`config.mk`:
```
export PLATFORM = ihp-sg13g2
export DESIGN_NAME = score_counter_flat
export DESIGN_NICKNAME = d
export VERILOG_FILES = /design/src/rtl/score_pkg.sv /design/src/rtl/score_counter_if.sv /design/src/rtl/bcd_digit_add.sv /design/src/rtl/score_counter.sv /design/src/flat_wrapper.sv
export SDC_FILE = /design/constraint.sdc
export NUM_CORES = 1
export LEC_CHECK = 0
export ABC_AREA = 1
export BUFFER_PORTS_ARGS = -buffer_cell sg13g2_buf_4
export CORE_MARGIN = 25
export CORE_UTILIZATION = 30
export DETAILED_ROUTE_END_ITERATION = 10
export PLACE_DENSITY_LB_ADDON = 0.12
export SYNTH_ARGS = -nofsm -noshare
export SYNTH_HDL_FRONTEND = slang
export SYNTH_SLANG_ARGS = --single-unit
```
`constraint.sdc`:
```
create_clock -name clk_i -period 1.8 [get_ports clk_i]
set_clock_uncertainty 0.2 [all_clocks]
set_input_delay 0.09 -clock clk_i [delete_from_list [all_inputs] [get_ports clk_i]]
set_output_delay 0.09 -clock clk_i [all_outputs]
set_load 0.05 [all_outputs]
```
`src/rtl/score_pkg.sv`:
```
// rtl/score_pkg.sv - shared types and constants for the score counter
//
// Contents:
//   state_t   : game state (IDLE, RUN, OVER)
//   bcd_t     : one BCD digit
//   BLANK     : digit code that turns a display digit off
//   clamp_pts : limits a points value to the largest legal value
package score_pkg;

   typedef enum logic [1:0] {
      ST_IDLE = 2'd0,
      ST_RUN  = 2'd1,
      ST_OVER = 2'd2
   } state_t;

   typedef logic [3:0] bcd_t;

   localparam bcd_t BLANK = 4'hF;

   function automatic bcd_t clamp_pts(input logic [3:0] pts, input bcd_t max_v);
      return (pts > max_v) ? max_v : pts;
   endfunction

endpackage

```
`src/rtl/score_counter_if.sv`:
```
// rtl/score_counter_if.sv - player/display side signals of the score counter
//
// Signals:
//   start_i, hit_i, pts_i, tick_i : game inputs (driven by master)
//   dat1_o..dat4_o                : display digits, dat1_o = ones
//   time_o                        : remaining seconds, binary
//   busy_o, over_o                : RUN / OVER state flags
// Modports:
//   master : drives game inputs, observes display and status
//   slave  : the score counter itself
interface score_counter_if;
   import score_pkg::*;

   logic       start_i;
   logic       hit_i;
   logic [3:0] pts_i;
   logic       tick_i;
   bcd_t       dat1_o;
   bcd_t       dat2_o;
   bcd_t       dat3_o;
   bcd_t       dat4_o;
   logic [6:0] time_o;
   logic       busy_o;
   logic       over_o;

   modport master (
      output start_i, hit_i, pts_i, tick_i,
      input  dat1_o, dat2_o, dat3_o, dat4_o, time_o, busy_o, over_o
   );

   modport slave (
      input  start_i, hit_i, pts_i, tick_i,
      output dat1_o, dat2_o, dat3_o, dat4_o, time_o, busy_o, over_o
   );

endinterface

```
`src/rtl/bcd_digit_add.sv`:
```
// rtl/bcd_digit_add.sv - single BCD digit adder with carry
//
// Ports:
//   digit  : BCD digit 0..9
//   addend : value to add, 0..9
//   cin    : carry from the next lower digit
//   sum    : resulting BCD digit
//   cout   : carry into the next higher digit
module bcd_digit_add
   import score_pkg::*;
(
   input  bcd_t       digit,
   input  logic [3:0] addend,
   input  logic       cin,
   output bcd_t       sum,
   output logic       cout
);

   logic [4:0] raw;
   logic [4:0] adj;

   // Worst case 9 + 9 + 1 = 19, so one correction by ten is enough.
   assign raw  = {1'b0, digit} + {1'b0, addend} + {4'd0, cin};
   assign adj  = raw - 5'd10;
   assign cout = (raw > 5'd9);
   assign sum  = cout ? adj[3:0] : raw[3:0];

endmodule

```
`src/rtl/score_counter.sv`:
```
// rtl/score_counter.sv - timed BCD score counter with blanked, blinking display
//
// Parameters:
//   GAME_SEC : game length in seconds (1..99)
//   PTS_MAX  : largest legal points value per hit
// Ports:
//   clk_i : clock, all state changes on the rising edge
//   rst_i : synchronous active-high reset
//   bus   : score_counter_if.slave (game inputs, display digits, status)
module score_counter
   import score_pkg::*;
#(
   parameter int GAME_SEC = 60,
   parameter int PTS_MAX  = 9
)(
   input  logic            clk_i,
   input  logic            rst_i,
   score_counter_if.slave  bus
);

   localparam logic [6:0] GAME_T  = 7'(GAME_SEC);
   localparam bcd_t       PTS_LIM = 4'(PTS_MAX);

   state_t          state_q, state_d;
   bcd_t [3:0]      score_q;
   bcd_t [3:0]      sum;
   bcd_t [3:0]      disp;
   bcd_t [3:0]      dat_q;
   logic [4:0]      carry;
   logic [6:0]      timer_q;
   logic            hit_q;
   logic            blink_q;
   logic            hit_edge;
   logic            start_game;
   logic            tick_last;
   bcd_t            pts_eff;

   assign pts_eff    = clamp_pts(bus.pts_i, PTS_LIM);
   assign hit_edge   = bus.hit_i & ~hit_q;
   assign start_game = bus.start_i & (state_q != ST_RUN);
   assign tick_last  = bus.tick_i & (timer_q == 7'd1);

   // Ripple adder: points enter at the ones digit, higher digits only take carries.
   assign carry[0] = 1'b0;
   for (genvar i = 0; i < 4; i++) begin : g_digit
      bcd_digit_add u_add (
         .digit  (score_q[i]),
         .addend ((i == 0) ? pts_eff : 4'd0),
         .cin    (carry[i]),
         .sum    (sum[i]),
         .cout   (carry[i+1])
      );
   end

   // State register
   always_ff @(posedge clk_i) begin
      if (rst_i) state_q <= ST_IDLE;
      else       state_q <= state_d;
   end

   // Next-state logic
   always_comb begin
      state_d = state_q;
      unique case (state_q)
         ST_IDLE: if (bus.start_i) state_d = ST_RUN;
         ST_RUN:  if (tick_last)   state_d = ST_OVER;
         ST_OVER: if (bus.start_i) state_d = ST_RUN;
         default: state_d = ST_IDLE;
      endcase
   end

   // Status outputs straight from registers
   always_comb begin
      bus.busy_o = (state_q == ST_RUN);
      bus.over_o = (state_q == ST_OVER);
      bus.time_o = timer_q;
   end

   // Score, timer, hit history and blink flag. Hit history is sampled in
   // every state so a level held across reset or IDLE never counts later.
   always_ff @(posedge clk_i) begin
      if (rst_i) begin
         score_q <= '0;
         timer_q <= GAME_T;
         hit_q   <= 1'b0;
         blink_q <= 1'b0;
      end else begin
         hit_q <= bus.hit_i;
         if (start_game) begin
            score_q <= '0;
            timer_q <= GAME_T;
            blink_q <= 1'b0;
         end else if (state_q == ST_RUN) begin
            // Carry out of the thousands digit means the sum passed 9999.
            if (hit_edge) score_q <= carry[4] ? {4{4'd9}} : sum;
            if (bus.tick_i && timer_q != 7'd0) timer_q <= timer_q - 7'd1;
         end else if (state_q == ST_OVER && bus.tick_i) begin
            blink_q <= ~blink_q;
         end
      end
   end

   // Leading-zero blanking; the ones digit is always shown unless blinking off.
   always_comb begin
      disp = score_q;
      if (score_q[3] == 4'd0)      disp[3] = BLANK;
      if (score_q[3:2] == 8'd0)    disp[2] = BLANK;
      if (score_q[3:1] == 12'd0)   disp[1] = BLANK;
      if (state_q == ST_OVER && blink_q) disp = {4{BLANK}};
   end

   always_ff @(posedge clk_i) begin
      if (rst_i) dat_q <= {BLANK, BLANK, BLANK, 4'd0};
      else       dat_q <= disp;
   end

   assign bus.dat1_o = dat_q[0];
   assign bus.dat2_o = dat_q[1];
   assign bus.dat3_o = dat_q[2];
   assign bus.dat4_o = dat_q[3];

endmodule
```
`src/flat_wrapper.sv`:
```
// flat-port wrapper written by rule: the top's interface ports become plain ports
module score_counter_flat import score_pkg::*;
#(
   parameter int GAME_SEC = 60,
   parameter int PTS_MAX  = 9
)
  (clk_i, rst_i, bus_start_i, bus_hit_i, bus_pts_i, bus_tick_i, bus_dat1_o, bus_dat2_o, bus_dat3_o, bus_dat4_o, bus_time_o, bus_busy_o, bus_over_o);
  score_counter_if bus_i ();
  input  logic clk_i;
  input  logic rst_i;
  input wire logic [$bits(bus_i.start_i)-1:0] bus_start_i;
  input wire logic [$bits(bus_i.hit_i)-1:0] bus_hit_i;
  input wire logic [$bits(bus_i.pts_i)-1:0] bus_pts_i;
  input wire logic [$bits(bus_i.tick_i)-1:0] bus_tick_i;
  output wire logic [$bits(bus_i.dat1_o)-1:0] bus_dat1_o;
  output wire logic [$bits(bus_i.dat2_o)-1:0] bus_dat2_o;
  output wire logic [$bits(bus_i.dat3_o)-1:0] bus_dat3_o;
  output wire logic [$bits(bus_i.dat4_o)-1:0] bus_dat4_o;
  output wire logic [$bits(bus_i.time_o)-1:0] bus_time_o;
  output wire logic [$bits(bus_i.busy_o)-1:0] bus_busy_o;
  output wire logic [$bits(bus_i.over_o)-1:0] bus_over_o;
  assign bus_i.start_i = bus_start_i;
  assign bus_i.hit_i = bus_hit_i;
  assign bus_i.pts_i = bus_pts_i;
  assign bus_i.tick_i = bus_tick_i;
  assign bus_dat1_o = bus_i.dat1_o;
  assign bus_dat2_o = bus_i.dat2_o;
  assign bus_dat3_o = bus_i.dat3_o;
  assign bus_dat4_o = bus_i.dat4_o;
  assign bus_time_o = bus_i.time_o;
  assign bus_busy_o = bus_i.busy_o;
  assign bus_over_o = bus_i.over_o;
  score_counter #(.GAME_SEC(GAME_SEC), .PTS_MAX(PTS_MAX)) u_core (.clk_i(clk_i), .rst_i(rst_i), .bus(bus_i));
endmodule
```
# Word-level counts from Yosys, hierarchy flattened
# Index checks and enable logic that the tools add are counted.
[totals]
out_inout_bits = 25
regBits = 43
wordCells = 63
input_bits = 9
[op_classes]
add_sub_neg = 8
reduce_logical = 17
n_bitwise = 6
n_lt_le_gt_ge = 5
mux = 9
eq_ne = 6
[ops]
columns = ["cell", "count"]
rows = [
  ["> comparator 5 x 4 -> 1 bit (second input constant)", 4],
  ["2-to-1 mux 4 bit", 5],
  ["2-to-1 mux 16 bit", 1],
  ["adder 4 x 1 -> 5 bit", 3],
  ["logical NOT 12 bit", 1],
  ["subtractor 4 bit (second input constant)", 3],
  ["OR reduction 3 bit", 3],
  ["logical NOT 8 bit", 1],
  ["AND reduction 2 bit", 4],
  ["equality test 7 x 1 -> 1 bit (second input constant)", 1],
  ["nonzero test 7 bit", 1],
  ["subtractor 7 x 1 -> 7 bit (second input constant)", 1],
  ["inequality test 2 x 1 -> 1 bit (second input constant)", 3],
  ["adder 4 x 4 -> 5 bit", 1],
  ["> comparator 4 bit (second input constant)", 1],
  ["logical NOT 4 bit", 1],
  ["2-to-1 mux 2 bit", 2],
  ["case mux 2 bit (2 select lines)", 1],
  ["OR reduction 2 bit", 2],
  ["bitwise AND 1 bit", 3],
  ["logical AND 1 bit", 3],
  ["inverter 1 bit", 3],
  ["equality test 2 x 1 -> 1 bit (second input constant)", 1],
  ["equality test 2 bit (second input constant)", 1],
  ["logical NOT 2 bit", 1],
]

# Depth between registers and ports, before layout
# Gate-level depths: netlist of the first run.
[depth]
ltp_word = 11
mapped_depth = 22
depth_no_buf = 22

# By module
# Synthesis of the first run repeated with hierarchy kept, for this count alone.
[hier_totals]
cells_unflattened = 356
area_unflattened_um2 = 5035.0
[by_module_without_submodules]
columns = ["module", "area_each_um2", "cells_per_inst", "seq_area_each_um2", "instances"]
rows = [
  ["score_counter", 3598.0, 208, 2106.5, 1],
  ["bcd_digit_add", 359.3, 37, 0.0, 4],
]

# Worst setup path before layout of the first run
# OpenSTA, ideal clock, no wires.
[synth_path]
path_type = "reg2reg"
start = "register u_core.score_q[1] in the netlist's numbering"
end = "register u_core.score_q[12] in the netlist's numbering"
arrival_time_ns = 1.475
setup_time_ns = 0.126
period_less_slack_ns = 1.801
path_buffers = 0
slack_ns = -0.001
path_stages_with_launch = 17
path_cell_list = "dfrbpq_1 -> nand3_1 -> nor2b_2 -> nand2_2 -> nand2_2 -> xnor2_1 -> nand2_2 -> nand2_2 -> nand2_2 -> nand2_2 -> nand3_1 -> nand3_1 -> nand2_2 -> nand3_1 -> nand2_2 -> nand3_1 -> a21oi_1"
[synth_via]
elab_chain_cells = 9
[synth_lines]
columns = ["element", "line", "source"]
rows = [
  ["start: declaration", "score_counter.sv:25", "bcd_t [3:0] score_q;"],
  ["start signal: assignment", "score_counter.sv:95", "if (hit_edge) score_q <= carry[4] ? {4{4'd9}} : sum;"],
  ["adder 4 x 4 -> 5 bit *", "bcd_digit_add.sv:23", "assign raw = {1'b0, digit} + {1'b0, addend} + {4'd0, cin};"],
  ["> comparator 5 x 4 -> 1 bit *", "bcd_digit_add.sv:25", "assign cout = (raw > 5'd9);"],
  ["adder 4 x 1 -> 5 bit *", "bcd_digit_add.sv:23", ""],
  ["> comparator 5 x 4 -> 1 bit *", "bcd_digit_add.sv:25", ""],
  ["adder 4 x 1 -> 5 bit *", "bcd_digit_add.sv:23", ""],
  ["> comparator 5 x 4 -> 1 bit *", "bcd_digit_add.sv:25", ""],
  ["adder 4 x 1 -> 5 bit *", "bcd_digit_add.sv:23", ""],
  ["> comparator 5 x 4 -> 1 bit", "bcd_digit_add.sv:25", ""],
  ["2-to-1 mux 16 bit *", "score_counter.sv:95", ""],
]
# Every way passes the cells marked *; elsewhere a longest branch is shown, timed or not.
# A chain may end at the register's enable or synchronous reset.

# Worst setup path after layout of the first run
[layout_path]
start = "register u_core.score_q[1] in the netlist's numbering"
end = "register u_core.score_q[8] in the netlist's numbering"
[layout_via]
elab_chain_cells = 9
elab_cells_between_ends = 11
classes_between = "add/sub: 5; order compare: 4; mux: 2"
[layout_lines]
columns = ["element", "line"]
rows = [
  ["adder 4 x 4 -> 5 bit *", "bcd_digit_add.sv:23"],
  ["> comparator 5 x 4 -> 1 bit *", "bcd_digit_add.sv:25"],
  ["adder 4 x 1 -> 5 bit *", "bcd_digit_add.sv:23"],
  ["> comparator 5 x 4 -> 1 bit *", "bcd_digit_add.sv:25"],
  ["adder 4 x 1 -> 5 bit *", "bcd_digit_add.sv:23"],
  ["> comparator 5 x 4 -> 1 bit", "bcd_digit_add.sv:25"],
  ["adder 4 x 1 -> 5 bit", "bcd_digit_add.sv:23"],
  ["> comparator 5 x 4 -> 1 bit", "bcd_digit_add.sv:25"],
  ["2-to-1 mux 16 bit *", "score_counter.sv:95"],
]
# Marks and branches as above.

==> results of run 1 <==
## sequential cells by signal, indices dropped and copies added (netlist names)
name / count
u_core.bus.time_o: 7
u_core.bus.dat1_o: 4
u_core.bus.dat3_o: 4
u_core.blink_q: 1
u_core.hit_q: 1
u_core.bus.dat4_o: 4
u_core.bus.dat2_o: 4
u_core.score_q: 16
u_core.state_q: 2
## placed cells by master (no fill, tap or decap), types with 7 or more instances in the layout
| master | netlist | final |
|---|---|---|
| nand2b_1 | 7 | 7 |
| inv_1 | 35 | 40 |
| dfrbpq_1 | 43 | 42 |
| nor2_1 | 19 | 19 |
| o21ai_1 | 16 | 16 |
| buf_4 | 0 | 43 |
| buf_1 | 4 | 59 |
| a21oi_2 | 1 | 11 |
| nand2_2 | 12 | 19 |
| nand3_1 | 16 | 16 |
| a21oi_1 | 35 | 25 |
| nand2_1 | 47 | 40 |
| tiehi | 1 | 43 |
## tightest hold or removal path: stages
cell	delay, ns
buf_4	0.06
inv_1	0.02
nor2b_1	0.08
nand2_1	0.04
a21oi_1	0.08
a21oi_2	0.07
## layer usage
layer	vias to the layer above	global-route usage (%)
Metal1	1156	-
Metal5	-	0
Metal4	0	0
Metal3	30	6.04
Metal2	813	9.66
## logic make-up (layout without fill, tap and decap cells)
kind of cell / after synthesis / count (layout) / synth area share, %
XOR/XNOR: 7 / 7 / 2.53
flip-flops: 43 / 43 / 52.4
AO/OA/AOI/OAI: 53 / 53 / 12.1
other: 1 / 43 / 0.181
buffers and inverters: 43 / 151 / 6.37
AND/OR/NAND/NOR: 124 / 124 / 26.3
## worst max-delay path by stage
stage,end,slack (ns),cells past startpoint
after floorplan,u_core.score_q[12]$_SDFFE_PP0P_,0.008,16
after global placement,u_core.score_q[8]$_SDFFE_PP0P_,-0.06,21
after detailed placement,u_core.score_q[12]$_SDFFE_PP0P_,-0.08,21
after CTS,u_core.score_q[12]$_SDFFE_PP0P_,-0.06,18
after global routing,u_core.score_q[5]$_SDFFE_PP0P_,-0.25,19
final,u_core.score_q[8]$_SDFFE_PP0P_,-0.06,18
## area by class of cell
cell class                      instances  share of cell area, %
Multi-Input combinational cell        184                   31.1
Timing Repair Buffer                  100                   18.8
Sequential cell                        43                   37.9
Tie cell                               43                   5.61
Clock buffer                            9                   2.35
Inverter                               37                   3.75
Clock inverter                          5                  0.489
## through the flow
step	instances	worst slack [ns]	hold WS (ns)
final	421	-0.0562	0.0818
after global routing	421	-0.255	0.0851
after CTS	415	-0.0636	0.0664
after detailed placement	374	-0.0785	0.0329
after global placement	374	-0.0567	0.0342
after floorplan	313	0.00761	-0.0184
## power groups by stage
stage          sequential (mW)  clock (mW)  combinational, mW
2_1_floorplan             1.31           0             0.0757
3_3_place_gp              1.29           0              0.157
3_5_place_dp              1.29           0              0.156
4_1_cts                   1.28       0.430              0.177
5_1_grt                   1.28       0.464              0.203
6_report                  1.28       0.409              0.182
## timing repair
action | 4_1_cts | 5_1_grt
hold endpoints to repair | 8 | 0
setup buffers | 23 | 7
resized for setup | 7 | 14
endpoints found under the setup margin | 14 | 16
pin swaps | 3 | 8
hold buffers | 4 | 0
==> summary.txt, run 1 <==
Timing
  • Min cycle time layout: approximately 1.9 ns
  • Max-fanout violation count: 0
  • Max_slew headroom: between 90% and 100%
  • Worst Tran Pin Value: just under 0.2 ns
  • Max-slew violation count: 0
  • Setup TNS: -0.500 ns
  • Final-report setup violation count: 14
  • Final Cycle Share: 103%
  • Achievable Freq: about 540 MHz
  • Hold Fails Final Rpt: 0
  • RSZ-0062 raised after global routing: true
  • Setup ws final: -0.0562 ns

Power
  • Sw Pwr: approximately 0.33 mW
  • Switching share of total power: about 18%
  • Int Power: 1.53 mW
  • Pwr dens: approximately 340 nW/um^2
  • Maximum vdd drop: 5450 uV
  • Sequential share of power: about 68%
  • Clk network pwr share: between 20 and 25%
  • Total power: around 1.9 mW
  • Combinational share of power: under 10%
  • Leakage power: 490 nW

Routing
  • Post-route ant nets: 0
  • Number of remaining DRC errors: 0
  • Via/cell ratio: 4.75
  • Initial DRC Count: 103
  • Routed WL: approximately 7500 um
  • WL Metal3: between 3000 and 4000 um
  • Via count: about 2000
  • Metal2 Wirelength: ~4200 um
  • DR WL Metal4: roughly 110 um
  • DR pass1 iterations: 4
  • Max layer used: Metal4
  • DR WL/cell: roughly 18 um

Critical path
  • Critical Path AT: between 1.5 and 2 ns
  • Worst r2r dst: u_core.score_q[8]$_SDFFE_PP0P_
  • CP Launch Point: u_core.score_q[1]$_SDFFE_PP0P_
  • R2R setup slack: -0.06 ns
  • Buf+Inv Stages, Crit Path: 1
  • Slowest cell on the critical path: dfrbpq_2
  • Delay-heaviest family, CP: simple AND/OR/NAND/NOR gates
  • CP required: approximately 1.7 ns
  • Endpoint class of the critical path: register
  • Setup CP Type: register to register
  • Ordered list of cells on the worst path: nand3_1 > nor2b_2 > nand2_2 > nand2_2 > nand2_2 > nand3_1 > nand2_2 > nand2_2 > nand2_2 > nand2_2 > nand3_1 > nand3_1 > nand2_2 > nand3_1 > nand2_2 > nand3_1 > buf_4 > a21oi_1
  • CP startpoint kind: register
  • FF-to-FF path depth: 18
  • CP Max Fanout: 4
  • CP dominant cell by count: nand2_2
  • Reg2Reg Launch Point: u_core.score_q[1]$_SDFFE_PP0P_
  • Max stage delay on crit path: about 0.19 ns

Clock tree
  • TritonCTS clock tree: done
  • Clk buf depth: 2
  • Clk slew on worst S/H paths: ~0.040 ns
  • CTS Root Buffer Type: buf_4
  • Clk sinks: 43
  • H-tree depth: 3
  • Skew-Pair Late Insertion Delay: 0.22 ns
  • CTS Buf Count: 9

Logic synthesis
  • Cell variety after synth: 28
  • #FFs+latches synth: between 40 and 50
  • Ranking of synthesized cells by area: dfrbpq_1 (52%), nand2_1 (8.5%), a21oi_1 (7.9%), inv_1 (4.7%), nand3_1 (3.6%)
  • Average cell area after synthesis: 14.8 sq um
  • Post-synthesis cell area: between 4000 and 5000 sq um
  • Ys flop type: dfrbpq_1
  • Post-synth top cells: nand2_1 (47), dfrbpq_1 (43), a21oi_1 (35), inv_1 (35), nor2_1 (19)
  • Yosys top cell by area: dfrbpq_1
  • Synth top area share: between 50% and 60%
  • Sequential-to-total area share from yosys stat: ~52%
  • Synthesized instance count: approximately 270
  • Yosys synthesis warning count: 1
  • Top-count cell post-synth: nand2_1

Min path
  • Hold Path Class: input pin to register
  • Worst hold start: bus_pts_i[0]
  • Hold Crit Depth: 6
  • Hold path endpoint: u_core.score_q[0]$_SDFFE_PP0P_

Placement
  • I/O Buffers: 33
  • Area after DPL: 5010 sq um
  • Final HPWL from detailed placement: 5700 um
  • Routability congestion estimate: approximately 0.46

Finish
  • ANT cells: 0
  • Ratio of cells with drive above 1 in the final layout: about a fifth
  • Fin nets: around 430
  • Fin area: around 5600 sq um
  • Area grow syn2layout: 38.4%
  • Fillers: between 800 and 900
  • Final Util: 42.6%
  • Register area: between 2000 and 2500 sq um
  • Area of the multi-input gates: roughly 1700 sq um

Job
  • Max-cap violations: 0

Floorplanning
  • Die Span X: between 150 and 200 um
  • Top-Level Pins: 34
  • Core area: 13100 sq um
  • Row cnt: 30
  • Die Height: between 150 and 200 um
  • Die area: ~27000 sq um
  • # Taps: 0
  • Initial Util: 30.8%

Outcome
  • Violated checks: setup timing
  • Outcome: complete, but fails checks

Global routing
  • GRT Util Overall: 3.83%
  • Vias in the first global route: approximately 2100
  • Initial antenna violation count: 0
  • Global-route wire length before repair: roughly 12000 um
  • GRT overflow: 0
  • Largest net degree at the start of global routing: 9
Power figures use the tool's default switching activity.
==> inputs of run 2 (changes only) <==
- SETUP_SLACK_MARGIN: unset -> 0.15
==> summary.txt, run 2 (same netlist as run 1, synthesis figures left out) <==
Outcome
  • Outcome: complete, but fails checks (unchanged)
  • Violated checks: setup timing (unchanged)

Timing
  • Hold_ws: 0.0716 ns (was 0.0818 ns)
  • Max_slew headroom: 91.7% (was 92.2%)
  • Setup ws final: -0.107 ns (was -0.0562 ns)
  • Final-report setup violation count: 16 (was 14)
  • Achievable Freq: 524 MHz (was 539 MHz)
  • Final Cycle Share: 106% (was 103%)
  • Max-fanout violation count: 0 (unchanged)
  • Setup TNS: -1.01 ns (was -0.500 ns)
  • Min cycle time layout: 1.91 ns (was 1.86 ns)
  • Worst Tran Pin Value: 0.208 ns (was 0.196 ns)
  • RSZ-0062 raised after global routing: true (unchanged)
  • Max-slew violation count: 0 (unchanged)
  • Hold Fails Final Rpt: 0 (unchanged)

Floorplanning
  • Core area: 13100 sq um (unchanged)
  • # Taps: 0 (unchanged)
  • Die Span X: 166 um (unchanged)
  • Row cnt: 30 (unchanged)
  • Top-Level Pins: 34 (unchanged)
  • Die Height: 166 um (unchanged)
  • Initial Util: 30.8% (unchanged)
  • Die area: 27500 sq um (unchanged)

Placement
  • Setup slack at placement: -0.0784 ns (was -0.0785 ns)
  • Final HPWL from detailed placement: 5790 um (was 5700 um)
  • I/O Buffers: 33 (unchanged)
  • Routability congestion estimate: 0.462 (about the same)
  • Area after DPL: 4980 sq um (was 5010 sq um)

Finish
  • Most frequent cells in the layout: tiehi (43), buf_4 (42), dfrbpq_1 (42) (was buf_1 (59), buf_4 (43), tiehi (43))
  • Commonest non-fill, non-tap cell in the layout: tiehi (was buf_1)
  • Largest register FFs: 16 (unchanged)
  • Ratio of cells with drive above 1 in the final layout: 22.8% (was 20.4%)
  • Fillers: 839 (was 851)
  • ANT cells: 0 (unchanged)
  • Fin nets: 409 (was 427)
  • Top reg by flops: u_core.score_q (unchanged)
  • Area grow syn2layout: 35.4% (was 38.4%)
  • Fin area: 5440 sq um (was 5560 sq um)

Critical path
  • CP required: 1.71 ns (was 1.70 ns)
  • Ordered list of cells on the worst path: nand3_1 > nor2b_2 > nand2_2 > nand2_2 > nand2_2 > nand3_1 > nand2_2 > nand2_2 > nand2_2 > nand2_2 > nand3_1 > nand3_1 > nand2_2 > nand3_1 > nand2_2 > nand3_1 > buf_2 > a21oi_2 (was nand3_1 > nor2b_2 > nand2_2 > nand2_2 > nand2_2 > nand3_1 > nand2_2 > nand2_2 > nand2_2 > nand2_2 > nand3_1 > nand3_1 > nand2_2 > nand3_1 > nand2_2 > nand3_1 > buf_4 > a21oi_1)
  • Endpoint class of the critical path: register (unchanged)
  • CP dominant cell by count: nand2_2 (unchanged)
  • Slowest cell on the critical path: dfrbpq_2 (unchanged)
  • Reg2Reg Launch Point: u_core.score_q[1]$_SDFFE_PP0P_ (unchanged)
  • Setup CP Type: register to register (unchanged)
  • Max stage delay on crit path: 0.20 ns (was 0.19 ns)
  • CP Launch Point: u_core.score_q[1]$_SDFFE_PP0P_ (unchanged)
  • CP startpoint kind: register (unchanged)
  • Critical Path AT: 1.82 ns (was 1.76 ns)
  • CP Max Fanout: 3 (was 4)

Power
  • Sw Pwr: 0.340 mW (was 0.332 mW)
  • Clk network pwr share: 22.6% (was 21.9%)
  • Total power: 1.87 mW (about the same)
  • Int Power: 1.53 mW (about the same)
  • Combinational share of power: 9.1% (was 9.8%)
  • Pwr dens: 343 nW/um^2 (was 336 nW/um^2)
  • Leakage power: 500 nW (was 490 nW)
  • Sequential share of power: 68.3% (about the same)
  • Maximum vdd drop: 6600 uV (was 5450 uV)
  • Switching share of total power: 18.2% (was 17.8%)

Clock tree
  • TritonCTS clock tree: done (unchanged)
  • CTS Buf Count: 9 (unchanged)
  • Clk sinks: 43 (unchanged)
  • Clk slew on worst S/H paths: 0.05 ns (was 0.04 ns)
  • H-tree depth: 3 (unchanged)
  • Clk buf depth: 2 (unchanged)
  • Skew-Pair Late Insertion Delay: 0.23 ns (was 0.22 ns)
  • CTS Root Buffer Type: buf_4 (unchanged)

Global routing
  • Largest net degree at the start of global routing: 9 (unchanged)
  • Global-route wire length before repair: 12400 um (was 12100 um)
  • Initial antenna violation count: 0 (unchanged)
  • GRT overflow: 0 (unchanged)
  • Vias in the first global route: 2066 (was 2058)
  • GRT Util Overall: 3.95% (was 3.83%)

Routing
  • Number of remaining DRC errors: 0 (unchanged)
  • DR pass1 iterations: 4 (unchanged)
  • Metal2 Wirelength: 4150 um (was 4190 um)
  • DR WL Metal4: 75 um (was 107 um)
  • Routed WL: 7620 um (was 7460 um)
  • WL Metal3: 3400 um (was 3160 um)
  • DR WL/cell: 18.9 um (was 17.7 um)
  • Via count: 1980 (was 1999)
  • Post-route ant nets: 0 (unchanged)
  • Initial DRC Count: 100 (was 103)
  • Via/cell ratio: 4.91 (was 4.75)

Job
  • Max-cap violations: 0 (unchanged)

Min path
  • Hold Path Class: input pin to register (unchanged)
  • Worst hold start: bus_pts_i[0] (unchanged)
[run 2: area by class of cell]
| cell class | count | area, sq um | area share (%) |
|---|---|---|---|
| inverter | 37 | 209 | 3.84 |
| clock inverter | 5 | 27.2 | 0.501 |
| timing repair buffer | 82 | 914 | 16.8 |
| sequential | 43 | 2110 | 38.8 |
| tie | 43 | 312 | 5.74 |
| clock buffer | 9 | 131 | 2.40 |
| multi-input combinational | 184 | 1740 | 31.9 |
[run 2: worst paths after layout]
check | slack, ns | endpoint | depth (start not counted)
setup / recovery | -0.11 | u_core.score_q[8]$_SDFFE_PP0P_ | 18
hold / removal | 0.07 | u_core.score_q[0]$_SDFFE_PP0P_ | 6
setup reg to reg | -0.11 | u_core.score_q[8]$_SDFFE_PP0P_ | 18
hold reg to reg | 0.11 | u_core.blink_q$_SDFFE_PP0P_ | 2
[run 2: power by group through the flow]
stage               Clock (mW)  Sequential (mW)  Combinational (mW)
floorplan                    0             1.31              0.0757
global placement             0             1.29               0.158
detailed placement           0             1.29               0.158
CTS                      0.439             1.28               0.168
global route             0.488             1.27               0.190
finish                   0.422             1.28               0.170
[run 2: repair_timing]
item,CTS,global route
setup buffers,11,4
pin swaps,7,4
resized for setup,15,7
hold endpoints to repair,8,0
setup endpoints to repair,16,16
hold buffers,4,0
[run 2: through the flow]
stage          util, %  std cells
2_1_floorplan        -        313
3_3_place_gp      38.2        370
3_5_place_dp      38.2        370
4_1_cts           41.2        399
5_1_grt           41.6        403
6_report          41.6        403
[run 2: layer usage]
layer,share of wire (%),track usage [%]
Metal4,0.98,0
Metal3,45,6.63
Metal2,54,9.44
Metal5,0,0
[run 2: worst max-delay path: cells and delay by family, from the launching register on]
family	cells	cell delay, ns
simple gates	16	1.18
flops	1	0.20
buf+inv	1	0.13
compound gates	1	0.06
==> inputs of run 3 (changes only) <==
- SKIP_LAST_GASP: unset -> 1
- clock period: 1.8 -> 2.06 ns (I/O delays scaled with it)
==> summary.txt, run 3 (same netlist as run 1, synthesis figures left out) <==
Outcome
  • Outcome: finished, final reports clean (was complete, but fails checks)

Critical path
  • Reg2Reg Launch Point: u_core.score_q[1]$_SDFFE_PP0P_ (unchanged)
  • Slowest cell on the critical path: dfrbpq_2 (unchanged)
  • Endpoint class of the critical path: register (unchanged)
  • CP startpoint kind: register (unchanged)
  • CP Max Fanout: 4 (was 3)
  • Critical Path AT: 1.85 ns (was 1.82 ns)
  • R2R setup slack: 0.12 ns (was -0.11 ns)
  • Ordered list of cells on the worst path: nand3_1 > nor2b_2 > nand2_2 > nand2_2 > nand2_2 > nand3_1 > nand2_2 > nand2_2 > nand2_2 > nand2_2 > nand3_1 > nand3_1 > nand2_2 > nand3_1 > nand2_2 > nand3_1 > buf_4 > a21oi_1 (was nand3_1 > nor2b_2 > nand2_2 > nand2_2 > nand2_2 > nand3_1 > nand2_2 > nand2_2 > nand2_2 > nand2_2 > nand3_1 > nand3_1 > nand2_2 > nand3_1 > nand2_2 > nand3_1 > buf_2 > a21oi_2)
  • FF-to-FF path depth: 18 (unchanged)
  • Worst r2r dst: u_core.score_q[8]$_SDFFE_PP0P_ (unchanged)
  • CP required: 1.97 ns (was 1.71 ns)
  • Max stage delay on crit path: 0.20 ns (about the same)
  • CP dominant cell by count: nand2_2 (unchanged)
  • Setup CP Type: register to register (unchanged)

Timing
  • Worst Tran Pin Value: 0.202 ns (was 0.208 ns)
  • Min cycle time layout: 1.94 ns (was 1.91 ns)
  • Achievable Freq: 516 MHz (was 524 MHz)
  • Max-slew violation count: 0 (unchanged)
  • Final Cycle Share: 94.1% (was 106%)
  • Max-fanout violation count: 0 (unchanged)
  • Max_slew headroom: 91.9% (was 91.7%)
  • Hold Fails Final Rpt: 0 (unchanged)
  • Setup ws final: 0.121 ns (was -0.107 ns)
  • Final-report setup violation count: 0 (was 16)
  • RSZ-0062 raised after global routing: true (unchanged)

Placement
  • Final HPWL from detailed placement: 5540 um (was 5790 um)
  • Routability congestion estimate: 0.461 (was 0.462)
  • I/O Buffers: 33 (unchanged)
  • Setup slack at placement: 0.0682 ns (was -0.0784 ns)

Finish
  • ANT cells: 0 (unchanged)
  • Ratio of cells with drive above 1 in the final layout: 20.8% (was 22.8%)
  • Final Util: 40.6% (was 41.6%)
  • Fin nets: 396 (was 409)
  • Area grow syn2layout: 32.1% (was 35.4%)
  • Commonest non-fill, non-tap cell in the layout: buf_4 (was tiehi)
  • Largest register FFs: 16 (unchanged)
  • Fillers: 839 (unchanged)
  • Most frequent cells in the layout: buf_4 (44), tiehi (43), nand2_1 (42), dfrbpq_1 (42), inv_1 (39) (was tiehi (43), buf_4 (42), dfrbpq_1 (42))
  • Top reg by flops: u_core.score_q (unchanged)

Global routing
  • Vias in the first global route: 1959 (was 2066)
  • GRT overflow: 0 (unchanged)
  • Initial antenna violation count: 0 (unchanged)
  • Global-route wire length before repair: 11500 um (was 12400 um)
  • GRT Util Overall: 3.66% (was 3.95%)
  • Largest net degree at the start of global routing: 9 (unchanged)

Routing
  • Via/cell ratio: 4.84 (was 4.91)
  • Number of remaining DRC errors: 0 (unchanged)
  • Metal2 Wirelength: 3900 um (was 4150 um)
  • DR WL Metal4: 51 um (was 75 um)
  • WL Metal3: 3150 um (was 3400 um)
  • Initial DRC Count: 103 (was 100)
  • DR WL/cell: 18.2 um (was 18.9 um)
  • Post-route ant nets: 0 (unchanged)
  • DR pass1 iterations: 4 (unchanged)
  • Routed WL: 7110 um (was 7620 um)
  • Via count: 1887 (was 1980)

Floorplanning
  • Row cnt: 30 (unchanged)
  • Core area: 13100 sq um (unchanged)
  • Die area: 27500 sq um (unchanged)
  • Initial Util: 30.8% (unchanged)
  • # Taps: 0 (unchanged)
  • Top-Level Pins: 34 (unchanged)
  • Die Span X: 166 um (unchanged)
  • Die Height: 166 um (unchanged)

Clock tree
  • Clk sinks: 43 (unchanged)
  • H-tree depth: 3 (unchanged)
  • Clk slew on worst S/H paths: 0.04 ns (was 0.05 ns)
  • TritonCTS clock tree: done (unchanged)
  • CTS Buf Count: 9 (unchanged)
  • Clk buf depth: 2 (unchanged)
  • Skew-Pair Late Insertion Delay: 0.23 ns (about the same)
  • CTS Root Buffer Type: buf_4 (unchanged)

Power
  • Leakage power: 505 nW (was 500 nW)
  • Combinational share of power: 8.8% (was 9.1%)
  • Int Power: 1.33 mW (was 1.53 mW)
  • Pwr dens: 304 nW/um^2 (was 343 nW/um^2)
  • Maximum vdd drop: 6060 uV (was 6600 uV)
  • Sequential share of power: 69.1% (was 68.3%)
  • Switching share of total power: 17.5% (was 18.2%)
  • Clk network pwr share: 22.2% (was 22.6%)
  • Sw Pwr: 0.283 mW (was 0.340 mW)

Job
  • Max-cap violations: 0 (unchanged)

Min path
  • Hold Path Class: input pin to register (unchanged)
  • Worst hold start: bus_pts_i[3] (was bus_pts_i[0])
  • Hold Crit Depth: 6 (unchanged)
  • Hold path endpoint: u_core.score_q[1]$_SDFFE_PP0P_ (was u_core.score_q[0]$_SDFFE_PP0P_)
run 3: cell types whose count changed in the layout (fill, tap and decap cells not counted), sizes merged:
| cell | before | now |
|---|---|---|
| buf | 87 | 74 |
run 3: how the worst max path moves through the flow:
stage / startpoint / end / cells after the start
after detailed placement: u_core.score_q[1]$_SDFFE_PP0P_ / u_core.score_q[10]$_SDFFE_PP0P_ / 17
final: u_core.score_q[1]$_SDFFE_PP0P_ / u_core.score_q[8]$_SDFFE_PP0P_ / 18
after floorplan: u_core.score_q[1]$_SDFFE_PP0P_ / u_core.score_q[12]$_SDFFE_PP0P_ / 16
after CTS: u_core.score_q[1]$_SDFFE_PP0P_ / u_core.score_q[1]$_SDFFE_PP0P_ / 18
after global placement: u_core.score_q[1]$_SDFFE_PP0P_ / u_core.score_q[1]$_SDFFE_PP0P_ / 17
after global routing: u_core.score_q[1]$_SDFFE_PP0P_ / u_core.score_q[5]$_SDFFE_PP0P_ / 18
run 3: power by group through the flow:
stage | clock (mW) | combinational (mW) | sequential (mW)
after floorplan | 0 | 0.0661 | 1.15
after CTS | 0.378 | 0.136 | 1.11
final | 0.358 | 0.141 | 1.12
after global routing | 0.416 | 0.160 | 1.11
after detailed placement | 0 | 0.130 | 1.13
after global placement | 0 | 0.131 | 1.13
run 3: cell type report:
class / instances / area [sq um] / share of cell area, %
flip-flops and latches: 43 / 2110 / 39.7
tie cells: 43 / 312 / 5.88
clock buffers: 9 / 131 / 2.46
multi-input cells: 184 / 1710 / 32.2
inverters: 37 / 210 / 3.97
clock inverters: 5 / 27.2 / 0.513
repair buffers: 69 / 807 / 15.2
run 3: per-stage QoR:
step	std cells	TNS, ns	cell area (sq um)	hold slack (ns)	power (mW)
floorplan	313	0	4320	-0.00544	1.21
global placement	353	0	4860	0.0458	1.26
detailed placement	353	0	4860	0.0464	1.26
CTS	376	0	5120	0.0756	1.63
global route	390	-0.184	5310	0.0730	1.69
finish	390	0	5310	0.0836	1.61
run 3: worst max-delay path: cells and delay by family (launching register included):
family / cells / cell delay (ns)
AND/OR/NAND/NOR: 16 / 1.23
flip-flops: 1 / 0.20
buffers and inverters: 1 / 0.12
AO/OA/AOI/OAI: 1 / 0.06
run 3: layer usage:
metal | GRT usage, % | vias up | share of wire (%)
Metal1 | - | 1094 | -
Metal2 | 8.98 | 781 | 55
Metal3 | 5.99 | 12 | 44
Metal4 | 0 | 0 | 0.72
Metal5 | 0 | - | 0
run 3: timing repair:
item,CTS,global route
gates resized for setup,1,14
pin swaps,2,10
setup buffers,5,14
hold buffers,4,0
endpoints found under the setup margin,15,16
hold endpoints to repair,8,0
